**src/rtl/sd_pkg.sv**
```systemverilog
// Shared constants and types for the SD card SPI bus arbiter: requester
// indices, FSM state encoding and default timing parameters.
package sd_pkg;

   localparam int NUM_REQ  = 3;
   localparam int REQ_INIT = 0;
   localparam int REQ_RD   = 1;
   localparam int REQ_WR   = 2;

   localparam int GAP_CYC_DEF     = 8;
   localparam int TIMEOUT_CYC_DEF = 65536;
   localparam int CNT_W_DEF       = 17;

   // Round-robin pointer encoding: which of read/write is preferred next
   localparam logic RR_RD = 1'b0;
   localparam logic RR_WR = 1'b1;

   typedef enum logic [1:0] {
      IDLE  = 2'd0,
      GRANT = 2'd1,
      GAP   = 2'd2
   } arb_state_e;

endpackage

```
**src/rtl/sd_bus_arbiter_if.sv**
```systemverilog
// Requester-side handshake bundle of the SD bus arbiter: request, done,
// per-requester pin drives and the one-hot grant returned by the arbiter.
interface sd_bus_arbiter_if;
   import sd_pkg::*;

   logic [NUM_REQ-1:0] req;
   logic [NUM_REQ-1:0] done;
   logic [NUM_REQ-1:0] mosi_in;
   logic [NUM_REQ-1:0] csn_in;
   logic [NUM_REQ-1:0] gnt;

   modport master (output req, output done, output mosi_in, output csn_in, input gnt);
   modport slave  (input req, input done, input mosi_in, input csn_in, output gnt);

endinterface

```
**src/rtl/sd_bus_arbiter_chk.sv**
```systemverilog
// Simulation checker for the arbiter: the grant vector may never have more
// than one bit set.
module sd_bus_arbiter_chk
   import sd_pkg::*;
(
   input logic               clk,
   input logic               rst_n,
   input logic [NUM_REQ-1:0] gnt
);

   // Grant must be one-hot or zero whenever out of reset
   a_gnt_onehot0 : assert property (@(posedge clk) disable iff (!rst_n) $onehot0(gnt))
      else $error("sd_bus_arbiter: grant not one-hot, gnt=%b", gnt);

endmodule

```
**src/rtl/sd_rr_pick.sv**
```systemverilog
// Combinational winner select: init beats everything, read and write
// alternate according to rr_ptr when both are eligible.
module sd_rr_pick
   import sd_pkg::*;
(
   input  logic [NUM_REQ-1:0] req_m,
   input  logic               rr_ptr,
   output logic [NUM_REQ-1:0] win
);

   // Fixed priority for init, round-robin tie-break between read and write
   always_comb begin
      win = {NUM_REQ{1'b0}};
      if (req_m[REQ_INIT]) begin
         win[REQ_INIT] = 1'b1;
      end else if (req_m[REQ_RD] && req_m[REQ_WR]) begin
         if (rr_ptr == RR_WR) begin
            win[REQ_WR] = 1'b1;
         end else begin
            win[REQ_RD] = 1'b1;
         end
      end else if (req_m[REQ_RD]) begin
         win[REQ_RD] = 1'b1;
      end else if (req_m[REQ_WR]) begin
         win[REQ_WR] = 1'b1;
      end else begin
         win = {NUM_REQ{1'b0}};
      end
   end

endmodule

```
**src/rtl/sd_bus_arbiter.sv**
```systemverilog
// SPI bus arbiter for the SD card: grants one of init/read/write engines,
// enforces an idle gap between owners and releases a stuck owner by watchdog.
module sd_bus_arbiter
   import sd_pkg::*;
#(
   parameter int GAP_CYC     = GAP_CYC_DEF,
   parameter int TIMEOUT_CYC = TIMEOUT_CYC_DEF,
   parameter int CNT_W       = CNT_W_DEF
)
(
   input  logic             clk,
   input  logic             rst_n,
   input  logic             init_ok,
   sd_bus_arbiter_if.slave  bus,
   output logic             SD_MOSI,
   output logic             SD_CSn,
   output logic             busy,
   output logic             timeout_err
);

   localparam logic [CNT_W-1:0] TO_LAST  = CNT_W'(TIMEOUT_CYC - 1);
   localparam logic [CNT_W-1:0] GAP_LAST = CNT_W'(GAP_CYC - 1);
   localparam logic [CNT_W-1:0] CNT_ONE  = CNT_W'(1);

   arb_state_e         state_q, state_d;
   logic [CNT_W-1:0]   cnt_q, cnt_d;
   logic [NUM_REQ-1:0] gnt_q, gnt_d;
   logic               rr_ptr_q, rr_ptr_d;
   logic               timeout_err_q, timeout_err_d;

   logic [NUM_REQ-1:0] req_m;
   logic [NUM_REQ-1:0] win;
   logic               owner_done;
   logic               owner_req;

   // Read and write may only compete once the card is initialised
   assign req_m = {bus.req[REQ_WR] & init_ok, bus.req[REQ_RD] & init_ok, bus.req[REQ_INIT]};

   // Only the current owner's done/req matter; everyone else is ignored
   assign owner_done = |(bus.done & gnt_q);
   assign owner_req  = |(bus.req & gnt_q);

   sd_rr_pick u_pick (
      .req_m  (req_m),
      .rr_ptr (rr_ptr_q),
      .win    (win)
   );

   // Next-state, counter, grant and round-robin pointer logic
   always_comb begin
      state_d       = state_q;
      cnt_d         = cnt_q;
      gnt_d         = gnt_q;
      rr_ptr_d      = rr_ptr_q;
      timeout_err_d = 1'b0;
      case (state_q)
         IDLE: begin
            if (|req_m) begin
               state_d = GRANT;
               gnt_d   = win;
               cnt_d   = {CNT_W{1'b0}};
               if (win[REQ_RD]) begin
                  rr_ptr_d = RR_WR;
               end else if (win[REQ_WR]) begin
                  rr_ptr_d = RR_RD;
               end else begin
                  rr_ptr_d = rr_ptr_q;
               end
            end else begin
               state_d = IDLE;
            end
         end
         GRANT: begin
            // done has precedence over the watchdog in the same cycle
            if (owner_done || !owner_req) begin
               state_d = GAP;
               gnt_d   = {NUM_REQ{1'b0}};
               cnt_d   = {CNT_W{1'b0}};
            end else if (cnt_q == TO_LAST) begin
               state_d       = GAP;
               gnt_d         = {NUM_REQ{1'b0}};
               cnt_d         = {CNT_W{1'b0}};
               timeout_err_d = 1'b1;
            end else begin
               cnt_d = cnt_q + CNT_ONE;
            end
         end
         GAP: begin
            if (cnt_q == GAP_LAST) begin
               state_d = IDLE;
               cnt_d   = {CNT_W{1'b0}};
            end else begin
               cnt_d = cnt_q + CNT_ONE;
            end
         end
         default: begin
            state_d = IDLE;
            gnt_d   = {NUM_REQ{1'b0}};
            cnt_d   = {CNT_W{1'b0}};
         end
      endcase
   end

   // State and output registers
   always_ff @(posedge clk or negedge rst_n) begin
      if (!rst_n) begin
         state_q       <= IDLE;
         cnt_q         <= {CNT_W{1'b0}};
         gnt_q         <= {NUM_REQ{1'b0}};
         rr_ptr_q      <= RR_RD;
         timeout_err_q <= 1'b0;
      end else begin
         state_q       <= state_d;
         cnt_q         <= cnt_d;
         gnt_q         <= gnt_d;
         rr_ptr_q      <= rr_ptr_d;
         timeout_err_q <= timeout_err_d;
      end
   end

   // Pin mux: owner drives the card in GRANT, idle-high otherwise
   always_comb begin
      if (state_q == GRANT) begin
         SD_MOSI = |(bus.mosi_in & gnt_q);
         SD_CSn  = |(bus.csn_in & gnt_q);
      end else begin
         SD_MOSI = 1'b1;
         SD_CSn  = 1'b1;
      end
   end

   assign bus.gnt     = gnt_q;
   assign busy        = (state_q != IDLE);
   assign timeout_err = timeout_err_q;

   sd_bus_arbiter_chk u_chk (
      .clk   (clk),
      .rst_n (rst_n),
      .gnt   (gnt_q)
   );

endmodule
```
**src/flat_wrapper.sv**
```systemverilog
// flat-port wrapper written by rule: the top's interface ports become plain ports
module sd_bus_arbiter_flat import sd_pkg::*;
#(
   parameter int GAP_CYC     = GAP_CYC_DEF,
   parameter int TIMEOUT_CYC = TIMEOUT_CYC_DEF,
   parameter int CNT_W       = CNT_W_DEF
)
  (clk, rst_n, init_ok, SD_MOSI, SD_CSn, busy, timeout_err, bus_req, bus_done, bus_mosi_in, bus_csn_in, bus_gnt);
  sd_bus_arbiter_if bus_i ();
  input  logic clk;
  input  logic rst_n;
  input  logic init_ok;
  output logic SD_MOSI;
  output logic SD_CSn;
  output logic busy;
  output logic timeout_err;
  input wire logic [$bits(bus_i.req)-1:0] bus_req;
  input wire logic [$bits(bus_i.done)-1:0] bus_done;
  input wire logic [$bits(bus_i.mosi_in)-1:0] bus_mosi_in;
  input wire logic [$bits(bus_i.csn_in)-1:0] bus_csn_in;
  output wire logic [$bits(bus_i.gnt)-1:0] bus_gnt;
  assign bus_i.req = bus_req;
  assign bus_i.done = bus_done;
  assign bus_i.mosi_in = bus_mosi_in;
  assign bus_i.csn_in = bus_csn_in;
  assign bus_gnt = bus_i.gnt;
  sd_bus_arbiter #(.GAP_CYC(GAP_CYC), .TIMEOUT_CYC(TIMEOUT_CYC), .CNT_W(CNT_W)) u_core (.clk(clk), .rst_n(rst_n), .init_ok(init_ok), .bus(bus_i), .SD_MOSI(SD_MOSI), .SD_CSn(SD_CSn), .busy(busy), .timeout_err(timeout_err));
endmodule
```
**config.mk**
```make
export PLATFORM = asap7
export DESIGN_NAME = sd_bus_arbiter_flat
export DESIGN_NICKNAME = d
export VERILOG_FILES = /design/src/rtl/sd_pkg.sv /design/src/rtl/sd_bus_arbiter_if.sv /design/src/rtl/sd_bus_arbiter_chk.sv /design/src/rtl/sd_rr_pick.sv /design/src/rtl/sd_bus_arbiter.sv /design/src/flat_wrapper.sv
export SDC_FILE = /design/constraint.sdc
export NUM_CORES = 1
export LEC_CHECK = 0
export ABC_CLOCK_PERIOD_IN_PS = 280
export BUFFER_PORTS_ARGS = -buffer_cell BUFx2_ASAP7_75t_R
export CORE_ASPECT_RATIO = 1.75
export CORE_UTILIZATION = 35
export CORNER = TC
export CTS_BUF_LIST = BUFx4_ASAP7_75t_R
export DETAILED_ROUTE_END_ITERATION = 10
export GPL_TIMING_DRIVEN = 1
export PLACE_DENSITY = 0.55
export SETUP_SLACK_MARGIN = 10.0
export SLEW_MARGIN = 20
export SYNTH_ARGS = -nofsm -noshare
export SYNTH_HDL_FRONTEND = slang
export SYNTH_HIERARCHICAL = 1
export SYNTH_MINIMUM_KEEP_SIZE = 0
export SYNTH_SLANG_ARGS = --single-unit
```
**constraint.sdc**
```tcl
# times in ps, capacitances in fF
create_clock -name clk -period 280 [get_ports clk]
set_input_delay 14 -clock clk [delete_from_list [all_inputs] [get_ports clk]]
set_output_delay 14 -clock clk [all_outputs]
set_load 1 [all_outputs]
```
Yosys cells after proc, flatten, opt, wreduce, memory -nomap -nowiden
Index checks and enable logic that the tools add are counted.

storage, ports and cells
  input bits = 15
  output and inout port bits = 7
  flip-flop bits (word level) = 24
  logic and storage cells = 63

operators by class
  eq/ne operators = 7
  add/sub/neg operators = 1
  bitwise gates (word level) = 7
  multiplexer cells = 29
  reduce and logical (&&, ||, !) cells = 14

operators with widths
  kind                                                    count
  two-way mux 17 bit                                      4
  case mux 17 bit (3 select lines)                        1
  adder 17 x 1 -> 17 bit (second input constant)          1
  equality test 17 x 16 -> 1 bit (second input constant)  1
  equality test 17 x 3 -> 1 bit (second input constant)   1
  OR reduction 3 bit                                      5
  two-way mux 1 bit                                       14
  bitwise AND 3 bit                                       4
  two-way mux 2 bit                                       5
  two-way mux 3 bit                                       3
  case mux 3 bit (3 select lines)                         1
  case mux 2 bit (3 select lines)                         1
  AND reduction 3 bit                                     2
  != test 2 x 1 -> 1 bit (second input constant)          2
  nonzero test 2 bit                                      2
  != test 3 x 1 -> 1 bit (second input constant)          1
  bitwise AND 1 bit                                       2
  equality test 2 x 1 -> 1 bit (second input constant)    1
  equality test 2 bit (second input constant)             1
  logical NOT 2 bit                                       1
  AND reduction 2 bit                                     1
  logical AND 1 bit                                       1
  logical NOT 1 bit                                       1
  logical OR 1 bit                                        1
  NOT 1 bit                                               1

Logic depth before layout (Yosys ltp)
Gate-level depths: netlist of run 1.

  depth after elaboration = 7
  mapped depth = 6
  gate-level depth less buffers = 6

Modules after synthesis
The synthesis of run 1 kept the hierarchy.

modules (own cells, without submodules)
  module          instances  cells an instance  seq. area each (um2)  area an instance (um2)
  sd_bus_arbiter  1          138                9.098                 20.193
  sd_rr_pick      1          5                  0.000                 0.452

Worst setup path after synthesis of run 1
Ideal clock, no wire load.

  path kind = reg-to-reg
  start point = register u_core.cnt_q[12]
  end point = register u_core.cnt_q[16]
  arrival time = 284.6 ps
  library setup time = 8.4 ps
  stages on the path, launching flop included = 7
  required time = 271.6 ps
  clock period less this slack = 293.0 ps
  slack = -13.0 ps
  path buffers = 1
  path through = DFFASRHQNx1 > OR4x1 > OR3x2 > OR4x1 > AO211x2 > BUFx6f > AO21x2

on the way
  word-level cells in the longest chain between the ends = 4
  elaborated cells on any way between the ends = 7
  those cells by class = 1 x add/sub; 2 x eq/ne; 4 x mux

ends and longest elaborated chain
  item                                                                             line                                                              RTL
  from (decl)                                                                      sd_bus_arbiter.sv:26                                              logic [CNT_W-1:0] cnt_q, cnt_d;
  from (signal assigned)                                                           sd_bus_arbiter.sv:108                                             cnt_q <= {CNT_W{1'b0}};
  from (signal assigned)                                                           sd_bus_arbiter.sv:114                                             cnt_q <= cnt_d;
  adder 17 x 1 -> 17 bit / equality test 17 x 16 -> 1 bit (equally long branches)  sd_bus_arbiter.sv:85, sd_bus_arbiter.sv:93, sd_bus_arbiter.sv:79
  two-way mux 17 bit                                                               sd_bus_arbiter.sv:79                                              end else if (cnt_q == TO_LAST) begin
  two-way mux 17 bit                                                               sd_bus_arbiter.sv:75                                              if (owner_done || !owner_req) begin
  case mux 17 bit (3 select lines) *                                               sd_bus_arbiter.sv:56                                              case (state_q)

Every way passes the cells marked *; elsewhere a longest branch is shown, timed or not.
A chain may end at the register's enable or synchronous reset.

Final worst setup path of run 1
  start point = register u_core.cnt_q[13]
  end point = register u_core.cnt_q[4]

on the way
  word-level cells in the longest chain between the ends = 4
  elaborated cells on any way between the ends = 6
  those cells by class = 2 x eq/ne; 4 x mux

ends and longest elaborated chain
  item                                line
  equality test 17 x 16 -> 1 bit      sd_bus_arbiter.sv:79
  two-way mux 17 bit                  sd_bus_arbiter.sv:79
  two-way mux 17 bit                  sd_bus_arbiter.sv:75
  case mux 17 bit (3 select lines) *  sd_bus_arbiter.sv:56

Marks and branches as above.

==> metrics.log, run 1 <==
[metrics] Crit path required time: 332 ps
[metrics] starting DRC count in detailed routing: 24
[metrics] root buffer cell: BUFx4
[metrics] clock buffer count from CTS: 3
[metrics] post-placement cell area: 27.3 µm²
[metrics] fraction of the cycle the final worst path needs: 98.2%
[metrics] kind of launch point of the worst setup path: flip-flop
[metrics] Max VDD drop: 4350 µV
[metrics] Detail Route M4 WL: 22 µm
[metrics] top area cells in the synthesized netlist: DFFASRHQNx1 (44%), AND2x2 (6.4%), AND3x1 (5.1%)
[metrics] Crit Reg-Reg Endpoint: u_core/cnt_q[4]
[metrics] number of max-slew violations in the final report: 0
[metrics] proportion of register bits with asynchronous set or reset after synthesis: 100%
[metrics] result of the run: complete, no violations
[metrics] worst relative slew slack: 66.3%
[metrics] number of cells on the worst reg-to-reg path: 6
[metrics] IO buf count: 21
[metrics] total power divided by cell area: 11400 mW/mm²
[metrics] Synth Warn #: 34
[metrics] clock transition at the registers of the reported paths: 26 ps
[metrics] syn_area_per_cell: 0.144 µm²
[metrics] adder and majority cell fraction of the synthesized area: 0%
[metrics] HPWL after detailed placement: 376 µm
[metrics] Pleak: 23.2 nW
[metrics] routed vias: 1611
[metrics] highest attainable clock frequency: 3640 MHz
[metrics] setup repair after global routing missed its margin: true
[metrics] Worst EP arrival: 327 ps
[metrics] total I/O pin count: 22
[metrics] share of cells above drive strength 1: 41.7%
[metrics] routed wire length: 458 µm
[metrics] commonest register cell after synthesis: DFFASRHQNx1
[metrics] xor and xnor fraction of the mapped netlist area: 4.66%
[metrics] number of sinks on the clock net: 24
[metrics] clock latency on the worst-skew pair: 55 ps
[metrics] clock tree skew after final layout: 4.21 ps
[metrics] minimum clock period after layout: 275 ps
[metrics] core outline area: 57.7 µm²
[metrics] source of the worst register-to-register timing path: u_core/cnt_q[13]
[metrics] compound-gate portion of the synthesized area: 19.3%
[metrics] Worst Max-Slew Pin Slew: 108 ps
[metrics] starting density of the core: 35.8%
[metrics] Post-DRT Antenna Nets: 0
[metrics] placement row count: 37
[metrics] Setup CP Type: flip-flop to flip-flop
[metrics] Die H: 12.2 µm
[metrics] wire length on M3: 272 µm
[metrics] sum of routed wire segments on M2: 143 µm
[metrics] fraction of synthesized cell area taken by the top area cell type: 44.1%
[metrics] cell with the most instances after synthesis: DFFASRHQNx1
[metrics] post-synthesis sequential area ratio: 44.1%
[metrics] post-detailed-route DRC marker count: 0
[metrics] CTS tree: built
[metrics] detailed-routing iteration count for the pre-antenna-repair pass: 2
[metrics] count of different cell masters after synthesis: 33
[metrics] crit path from: u_core/cnt_q[13]
[metrics] worst-case register-to-register setup slack: 5 ps
[metrics] CTS Buffer Depth: 2
[metrics] Vias per Instance: 5.52
[metrics] n_diodes: 0
[metrics] number of storage elements in the synthesis netlist: 24
[metrics] final core area utilization: 49.4%
[metrics] largest driver fanout on the critical path: 8
[metrics] overall die area: 94.9 µm²
[metrics] level count of the clock H-tree: 1
[metrics] global route overflow: 0
[metrics] mean routed wirelength per cell: 1.57 µm
[metrics] area of the mapped netlist: 20.6 µm²
[metrics] final hold viol count: 0
[metrics] worst-case hold slack: 1.02 ps
[metrics] Final nets: 235
[metrics] Final setup violation count: 0
[metrics] Synth area leader: DFFASRHQNx1
[metrics] synthesis-to-layout area growth: 38.0%
[metrics] DIE WIDTH: 7.81 µm
[metrics] setup tns final: 0 ps
[metrics] cells after synthesis: 143
[metrics] commonest cells in the synthesized netlist: DFFASRHQNx1 (24), INVx1 (16), AND2x2 (15), AND3x1 (12), NAND2x1 (9)
[metrics] crit end category: flip-flop
[metrics] largest net degree at the start of global routing: 25
[metrics] main combinational cell family by area after synthesis: simple AND/OR/NAND/NOR gates
[metrics] number of global-route vias before repair: 1642
[metrics] wire length of the first global-routing pass: 757 µm
[metrics] post-layout instance area: 28.5 µm²
[metrics] simple-gate share of the synthesized area: 27.3%
[metrics] routability congestion estimate: 0.551
[metrics] GRT Total Usage: 6.41%
[metrics] worst hold-check path type: input port to asynchronous set/reset pin
[metrics] total of max-cap violations: 0
[how the worst max path moves through the flow]
stage | end | depth (start not counted)
floorplan | u_core/cnt_q[16] | 6
global placement | u_core/rr_ptr_q | 5
detailed placement | u_core/rr_ptr_q | 5
CTS | u_core/cnt_q[4] | 6
global route | u_core/cnt_q[4] | 6
finish | u_core/cnt_q[4] | 6
[cell families (layout without fill, tap and decap cells)]
| family | after synthesis | count (layout) |
|---|---|---|
| buffers and inverters | 18 | 70 |
| AOI/OAI and AO/OA | 32 | 32 |
| xor gates and xnor gates | 6 | 6 |
| DFF | 24 | 24 |
| other | 1 | 24 |
| and+or+nand+nor | 62 | 62 |
[critical path, cell delays in order, from the launching register on]
cell         delay (ps)
DFFASRHQNx1          64
OR4x1                45
OR3x2                40
OR4x1                42
AO211x2              37
BUFx6f               25
AND2x4               19
[sequential cells by signal (all words and copies together), names as in the netlist]
signal / cells
u_core/bus.gnt: 3
u_core/cnt_q: 17
u_core/state_q: 2
u_core/rr_ptr_q: 1
u_core/timeout_err: 1
[routing by layer]
metal / vias up / GRT usage (%) / share of wire, %
M7: - / 0 / 0
M6: 0 / 0 / 0
M5: 0 / 2.38 / 4.4
M4: 17 / 1.75 / 4.8
M3: 57 / 15.5 / 59
M2: 907 / 11.0 / 31
M1: 630 / - / -
[power breakdown]
part | switching (mW) | leakage [nW] | internal [mW] | total [mW]
Combinational | 0.0896 | 19.3 | 0.0920 | 0.182
Sequential | 0.00999 | 3.52 | 0.0854 | 0.0954
Clock | 0.0293 | 0.358 | 0.0197 | 0.0490
Total | 0.129 | 23.2 | 0.197 | 0.326
[per-stage QoR]
stage / worst slack (ps) / std cells / power, mW
4_1_cts: 5.87 / 289 / 0.325
6_report: 5.00 / 292 / 0.326
3_3_place_gp: 4.73 / 283 / 0.266
5_1_grt: -1.30 / 292 / 0.340
2_1_floorplan: -12.9 / 166 / 0.210
3_5_place_dp: 0.388 / 283 / 0.268
[final cells by class]
class / count / area (µm²)
sequential: 24 / 9.10
clock buffer: 3 / 0.306
timing repair buffer: 51 / 4.30
multi-input combinational: 100 / 10.9
inverter: 16 / 0.700
tap: 74 / 2.16
fill: 328 / 29.2
tie: 24 / 1.05
[timing repair]
| action | 4_1_cts | 5_1_grt |
|---|---|---|
| setup buffers | 1 | 3 |
| hold buffers | 2 | 0 |
| resized for setup | 5 | 1 |
| pin swaps | 1 | 6 |
| setup endpoints to repair | 13 | 19 |
| endpoints found under the hold margin | 24 | 0 |
[cells in the final DEF, fill, tap and decap left out, types with 6 or more instances in the layout]
cell,netlist,routed
DFFASRHQNx1,24,24
TIEHIx1,1,24
NAND2x1,9,9
OAI21x1,6,6
OR4x1,6,6
AO21x1,8,8
BUFx2,1,23
BUFx3,0,25
AND3x1,12,12
INVx1,16,16
AND2x2,15,10
OR3x1,7,7
Power figures use the tool's default switching activity.
==> run 2: changes to the inputs <==
==> constraint.sdc (replaced) <==
# times in ps, capacitances in fF
create_clock -name clk -period 280 [get_ports clk]
set_input_delay 56 -clock clk [delete_from_list [all_inputs] [get_ports clk]]
set_output_delay 56 -clock clk [all_outputs]
set_load 0.5 [all_outputs]
==> run 2 against run 1 <==
  * The flow now finishes with violations (negative setup slack)
  * Clock skew grew 0.19 ps
  * Sequential cell count is the same
  * Clock power is essentially flat
  * Via count grew 1.7%
  * Combinational power grew 3%
  * Maximum frequency shrank 5.6%
  * Worst hold slack gained 12 ps
  * Register-to-register slack gained 2 ps
  * Critical endpoint is now SD_CSn
  * Cell count is the same
==> metrics.log, run 2 (same netlist as run 1, synthesis figures left out) <==
[metrics] Placement Setup Slack: 0.388 ps
[metrics] total I/O pin count: 22
[metrics] overall die area: 94.9 µm²
[metrics] Crit path required time: 224 ps
[metrics] source of the worst register-to-register timing path: u_core/cnt_q[13]
[metrics] commonest cells after routing, fill and taps aside: BUFx3 (29), DFFASRHQNx1 (24), TIEHIx1 (24)
[metrics] CTS Buffer Depth: 2
[metrics] starting DRC count in detailed routing: 29
[metrics] master of the slowest instance on the critical path: DFFASRHQNx1
[metrics] Post-DRT Antenna Nets: 0
[metrics] share of cells above drive strength 1: 43.6%
[metrics] level count of the clock H-tree: 1
[metrics] final core area utilization: 49.7%
[metrics] global route overflow: 0
[metrics] result of the run: finished, violations left
[metrics] Setup CP Type: flip-flop to primary output
[metrics] Worst Max-Slew Pin Slew: 110 ps
[metrics] register name with the most flops: u_core/cnt_q
[metrics] clock tree skew after final layout: 4.39 ps
[metrics] setup repair after global routing missed its margin: true
[metrics] Worst EP arrival: 235 ps
[metrics] violations in the final reports: negative setup slack
[metrics] placement row count: 37
[metrics] clock power share: 14.8%
[metrics] register share of total power: 28.8%
[metrics] number of max-slew violations in the final report: 0
[metrics] crit end category: primary output
[metrics] net switching power: 0.131 mW
[metrics] wire length of the first global-routing pass: 767 µm
[metrics] root buffer cell: BUFx4
[metrics] clock buffer count from CTS: 3
[metrics] switching share of power: 39.3%
[metrics] DIE WIDTH: 7.81 µm
[metrics] Hold Buf Count CTS: 0
[metrics] Crit Reg-Reg Endpoint: u_core/cnt_q[4]
[metrics] number of global-route vias before repair: 1645
[metrics] worst setup slack after layout: -11.3 ps
[metrics] routability congestion estimate: 0.551
[metrics] total power divided by cell area: 11600 mW/mm²
[metrics] post-placement cell area: 27.3 µm²
[metrics] worst hold-check path type: input port to asynchronous set/reset pin
[metrics] GRT Total Usage: 6.49%
[metrics] Cell Chain, Critical Path: INVx1 > BUFx3 > NAND2x2 > AO21x1 > AO221x1 > BUFx3
[metrics] routed vias: 1638
[metrics] setup tns final: -11.3 ps
[metrics] combinational group share of total power: 56.4%
[metrics] fraction of the cycle the final worst path needs: 104%
[metrics] mean routed wirelength per cell: 1.59 µm
[metrics] Power Internal: 0.202 mW
[metrics] post-detailed-route DRC marker count: 0
[metrics] largest net degree at the start of global routing: 25
[metrics] detailed-routing iteration count for the pre-antenna-repair pass: 2
[metrics] most frequent standard cell in the layout excluding fill and tap cells: BUFx3
[metrics] number of cells on the worst reg-to-reg path: 6
[metrics] Final setup violation count: 1
[metrics] core outline area: 57.7 µm²
[metrics] n_diodes: 0
[metrics] total of max-cap violations: 0
[metrics] starting density of the core: 35.8%
[metrics] IO buf count: 21
[metrics] Final nets: 235
[metrics] minimum clock period after layout: 291 ps
[metrics] Die H: 12.2 µm
[metrics] kind of launch point of the worst setup path: flip-flop
[metrics] number of sinks on the clock net: 24
[metrics] final hold viol count: 0
[metrics] HPWL after detailed placement: 376 µm
[metrics] synthesis-to-layout area growth: 39.0%
[metrics] Critical Path Most Common Cell: BUFx3
[metrics] clock latency on the worst-skew pair: 55 ps
[metrics] routed wire length: 465 µm
[metrics] CTS tree: built
[metrics] post-layout instance area: 28.7 µm²
[metrics] highest attainable clock frequency: 3430 MHz
[metrics] Max VDD drop: 4500 µV
[metrics] worst-case register-to-register setup slack: 7 ps
[metrics] worst relative slew slack: 65.6%
[metrics] Vias per Instance: 5.61
[metrics] largest driver fanout on the critical path: 2
[metrics] delay of the slowest cell on the worst path: 64 ps
[metrics] max FFs per register: 17
[metrics] clock transition at the registers of the reported paths: 26 ps
[metrics] Pleak: 23.7 nW
-- run 2: layout make-up --
| cell class | instances | area (µm²) |
|---|---|---|
| Fill cell | 321 | 29.0 |
| Multi-Input combinational cell | 100 | 11.0 |
| Sequential cell | 24 | 9.10 |
| Timing Repair Buffer | 51 | 4.36 |
| Tap cell | 74 | 2.16 |
| Tie cell | 24 | 1.05 |
| Inverter | 16 | 0.729 |
| Clock buffer | 3 | 0.306 |
-- run 2: metrics by stage --
stage	power, mW	hold WS (ps)	instances
5_1_grt	0.348	13.2	292
6_report	0.334	13.0	292
3_5_place_dp	0.266	59.3	283
4_1_cts	0.332	14.3	290
2_1_floorplan	0.209	34.8	166
3_3_place_gp	0.264	58.5	283
-- run 2: metal layers --
layer	wire length, µm	vias up	global-route usage, %
M7	0	-	0
M6	0	0	0
M5	19	0	2.38
M4	23	17	1.80
M3	276	61	15.7
M2	146	930	11.1
M1	-	630	-
-- run 2: power by group through the flow --
stage / Combinational [mW] / Sequential (mW) / Clock, mW
final: 0.188 / 0.0961 / 0.0493
after global routing: 0.197 / 0.0970 / 0.0536
after CTS: 0.186 / 0.0951 / 0.0510
after detailed placement: 0.168 / 0.0979 / 0
after global placement: 0.166 / 0.0977 / 0
after floorplan: 0.107 / 0.102 / 0
-- run 2: worst max-delay path, delay by kind of cell, from the launching register on --
kind                   cells  cell delay [ps]
flip-flops                 1               64
buffers and inverters      3               56
AO/OA/AOI/OAI              2               53
AND/OR/NAND/NOR            1                9
-- run 2: timing repair --
item                       CTS  global route
gates resized for setup      8             4
setup endpoints to repair   16            21
setup buffers                4             2
pin swaps                   10             9
-- run 2: worst max path at each step --
stage | startpoint | end | cells after the start
detailed placement | u_core/cnt_q[3] | u_core/rr_ptr_q | 5
finish | u_core/state_q[0] | SD_CSn | 6
global placement | u_core/cnt_q[3] | u_core/rr_ptr_q | 5
CTS | u_core/state_q[0] | SD_CSn | 6
floorplan | u_core/cnt_q[12] | u_core/cnt_q[16] | 6
global route | u_core/state_q[0] | SD_CSn | 6
==> run 3: changes to the inputs <==
- CORE_UTILIZATION: 35 -> 44
- PLACE_DENSITY: 0.55 -> 0.66
==> run 3 against run 2 <==
  * The run still ends with negative setup slack unresolved
  * Critical path depth unchanged
  * First-iteration DRC count up 48%
  * Via count down 1.7%
  * Register-to-register slack about the same
  * Largest power group unchanged
  * Critical endpoint unchanged
  * Maximum frequency down 1.5%
  * Cell count down 1.0%
  * Clock power about the same
  * Final area up 0.86%
  * Combinational power up 7%
  * Global-route usage up 0.70 points
  * Worst hold slack better by 0.23 ps
  * Critical path type unchanged
==> metrics.log, run 3 (same netlist as run 1, synthesis figures left out) <==
[metrics] result of the run: finished, violations left
[metrics] violations in the final reports: negative setup slack
[metrics] largest net degree at the start of global routing: 25
[metrics] setup repair after global routing missed its margin: true
[metrics] share of cells above drive strength 1: 44.4%
[metrics] Post-DRT Antenna Nets: 0
[metrics] routability congestion estimate: 0.552
[metrics] worst hold-check path type: input port to asynchronous set/reset pin
[metrics] Final setup violation count: 1
[metrics] post-placement cell area: 27.1 µm²
[metrics] worst relative slew slack: 67.1%
[metrics] Crit path required time: 224 ps
[metrics] post-layout instance area: 28.9 µm²
[metrics] final instance count without filler cells: 289
[metrics] clock transition at the registers of the reported paths: 25 ps
[metrics] core outline area: 45.7 µm²
[metrics] number of instances in the placed design: 275
[metrics] largest driver fanout on the critical path: 2
[metrics] Die H: 11.1 µm
[metrics] Setup CP Type: flip-flop to primary output
[metrics] Power Internal: 0.211 mW
[metrics] clock buffer count from CTS: 3
[metrics] n_diodes: 0
[metrics] max FFs per register: 17
[metrics] most frequent standard cell in the layout excluding fill and tap cells: BUFx3
[metrics] CTS tree: built
[metrics] HPWL after detailed placement: 357 µm
[metrics] clock tree skew after final layout: 3.30 ps
[metrics] minimum clock period after layout: 296 ps
[metrics] starting DRC count in detailed routing: 43
[metrics] Max VDD drop: 4550 µV
[metrics] Critical Path Most Common Cell: BUFx3
[metrics] highest attainable clock frequency: 3380 MHz
[metrics] Worst EP arrival: 240 ps
[metrics] kind of cell with the highest combined delay on the critical path: flip-flops
[metrics] Final nets: 240
[metrics] critical path buffer and inverter count: 3
[metrics] routed vias: 1610
[metrics] fraction of the cycle the final worst path needs: 106%
[metrics] IO buf count: 21
[metrics] switching share of power: 38.7%
[metrics] GRT Total Usage: 7.19%
[metrics] delay of the slowest cell on the worst path: 67 ps
[metrics] Vias per Instance: 5.57
[metrics] final hold viol count: 0
[metrics] clock latency on the worst-skew pair: 54 ps
[metrics] synthesis-to-layout area growth: 40.2%
[metrics] worst setup slack after layout: -15.6 ps
[metrics] register name with the most flops: u_core/cnt_q
[metrics] global route overflow: 0
[metrics] combinational group share of total power: 58.5%
[metrics] detailed-routing iteration count for the pre-antenna-repair pass: 4
[metrics] Pleak: 24.5 nW
[metrics] post-detailed-route DRC marker count: 0
[metrics] DIE WIDTH: 7.18 µm
[metrics] wire length of the first global-routing pass: 725 µm
[metrics] net switching power: 0.133 mW
[metrics] kind of launch point of the worst setup path: flip-flop
[metrics] Hold Buf Count CTS: 0
[metrics] total I/O pin count: 22
[metrics] total of max-cap violations: 0
[metrics] total power divided by cell area: 11900 mW/mm²
[metrics] number of sinks on the clock net: 24
[metrics] overall die area: 79.4 µm²
[metrics] master of the slowest instance on the critical path: DFFASRHQNx1
[metrics] clock power share: 14.4%
[metrics] crit end category: primary output
[metrics] Cell Chain, Critical Path: INVx1 > BUFx3 > NAND2x2 > AO21x1 > AO221x1 > BUFx3
[metrics] routed wire length: 441 µm
[metrics] placement row count: 33
[metrics] commonest cells after routing, fill and taps aside: BUFx3 (34), DFFASRHQNx1 (24), TIEHIx1 (24)
[metrics] number of max-slew violations in the final report: 0
[metrics] CTS Buffer Depth: 2
[metrics] register share of total power: 27.1%
[metrics] root buffer cell: BUFx4
[metrics] post-route total power: 0.345 mW
[metrics] level count of the clock H-tree: 1
[metrics] final core area utilization: 63.3%
[metrics] Placement Setup Slack: -7.98 ps
[metrics] mean routed wirelength per cell: 1.53 µm
[metrics] Worst Max-Slew Pin Slew: 105 ps
[metrics] starting density of the core: 45.2%
[metrics] number of global-route vias before repair: 1710
run 3: cell type report:
cell class,count,area (µm²)
Fill cell,261,16.8
Sequential cell,24,9.10
Tie cell,24,1.05
Clock buffer,3,0.306
Timing Repair Buffer,56,4.80
Multi-Input combinational cell,100,11.1
Inverter,16,0.714
Tap cell,66,1.92
run 3: worst paths after layout:
kind | to | slack (ps) | cells past startpoint | startpoint
max | SD_CSn | -16 | 6 | u_core/state_q[0]
min | u_core/cnt_q[14] | 13 | 1 | rst_n
max reg2reg | u_core/cnt_q[4] | 6 | 6 | u_core/cnt_q[13]
min reg2reg | u_core/rr_ptr_q | 59 | 1 | u_core/rr_ptr_q
max in group asynchronous | u_core/cnt_q[0] | 242 | 1 | rst_n
min in group clk | u_core/state_q[0] | 45 | 4 | init_ok
run 3: timing repair:
action | 4_1_cts | 5_1_grt
gates resized for setup | 9 | 3
hold endpoints to repair | 0 | 0
endpoints found under the setup margin | 22 | 22
setup buffers | 8 | 3
cloned | 0 | 0
pin swaps | 16 | 5
run 3: metal layers:
metal | routed length [µm] | track usage (%)
M2 | 136 | 12.0
M3 | 269 | 18.0
M4 | 20 | 1.76
M5 | 14 | 2.36
M6 | 0 | 0
M7 | 0 | 0
run 3: power by group through the flow:
stage	sequential [mW]	clock [mW]	combinational, mW
5_1_grt	0.0942	0.0529	0.209
6_report	0.0934	0.0495	0.202
3_3_place_gp	0.0979	0	0.167
2_1_floorplan	0.102	0	0.107
3_5_place_dp	0.0976	0	0.170
4_1_cts	0.0935	0.0490	0.193
run 3: through the flow:
| step | hold WS, ps | TNS [ps] |
|---|---|---|
| after floorplan | 34.8 | -87.6 |
| after global placement | 59.5 | -17.1 |
| after detailed placement | 58.4 | -47.9 |
| after CTS | 16.5 | -14.9 |
| after global routing | 15.8 | -25.9 |
| final | 13.3 | -15.6 |
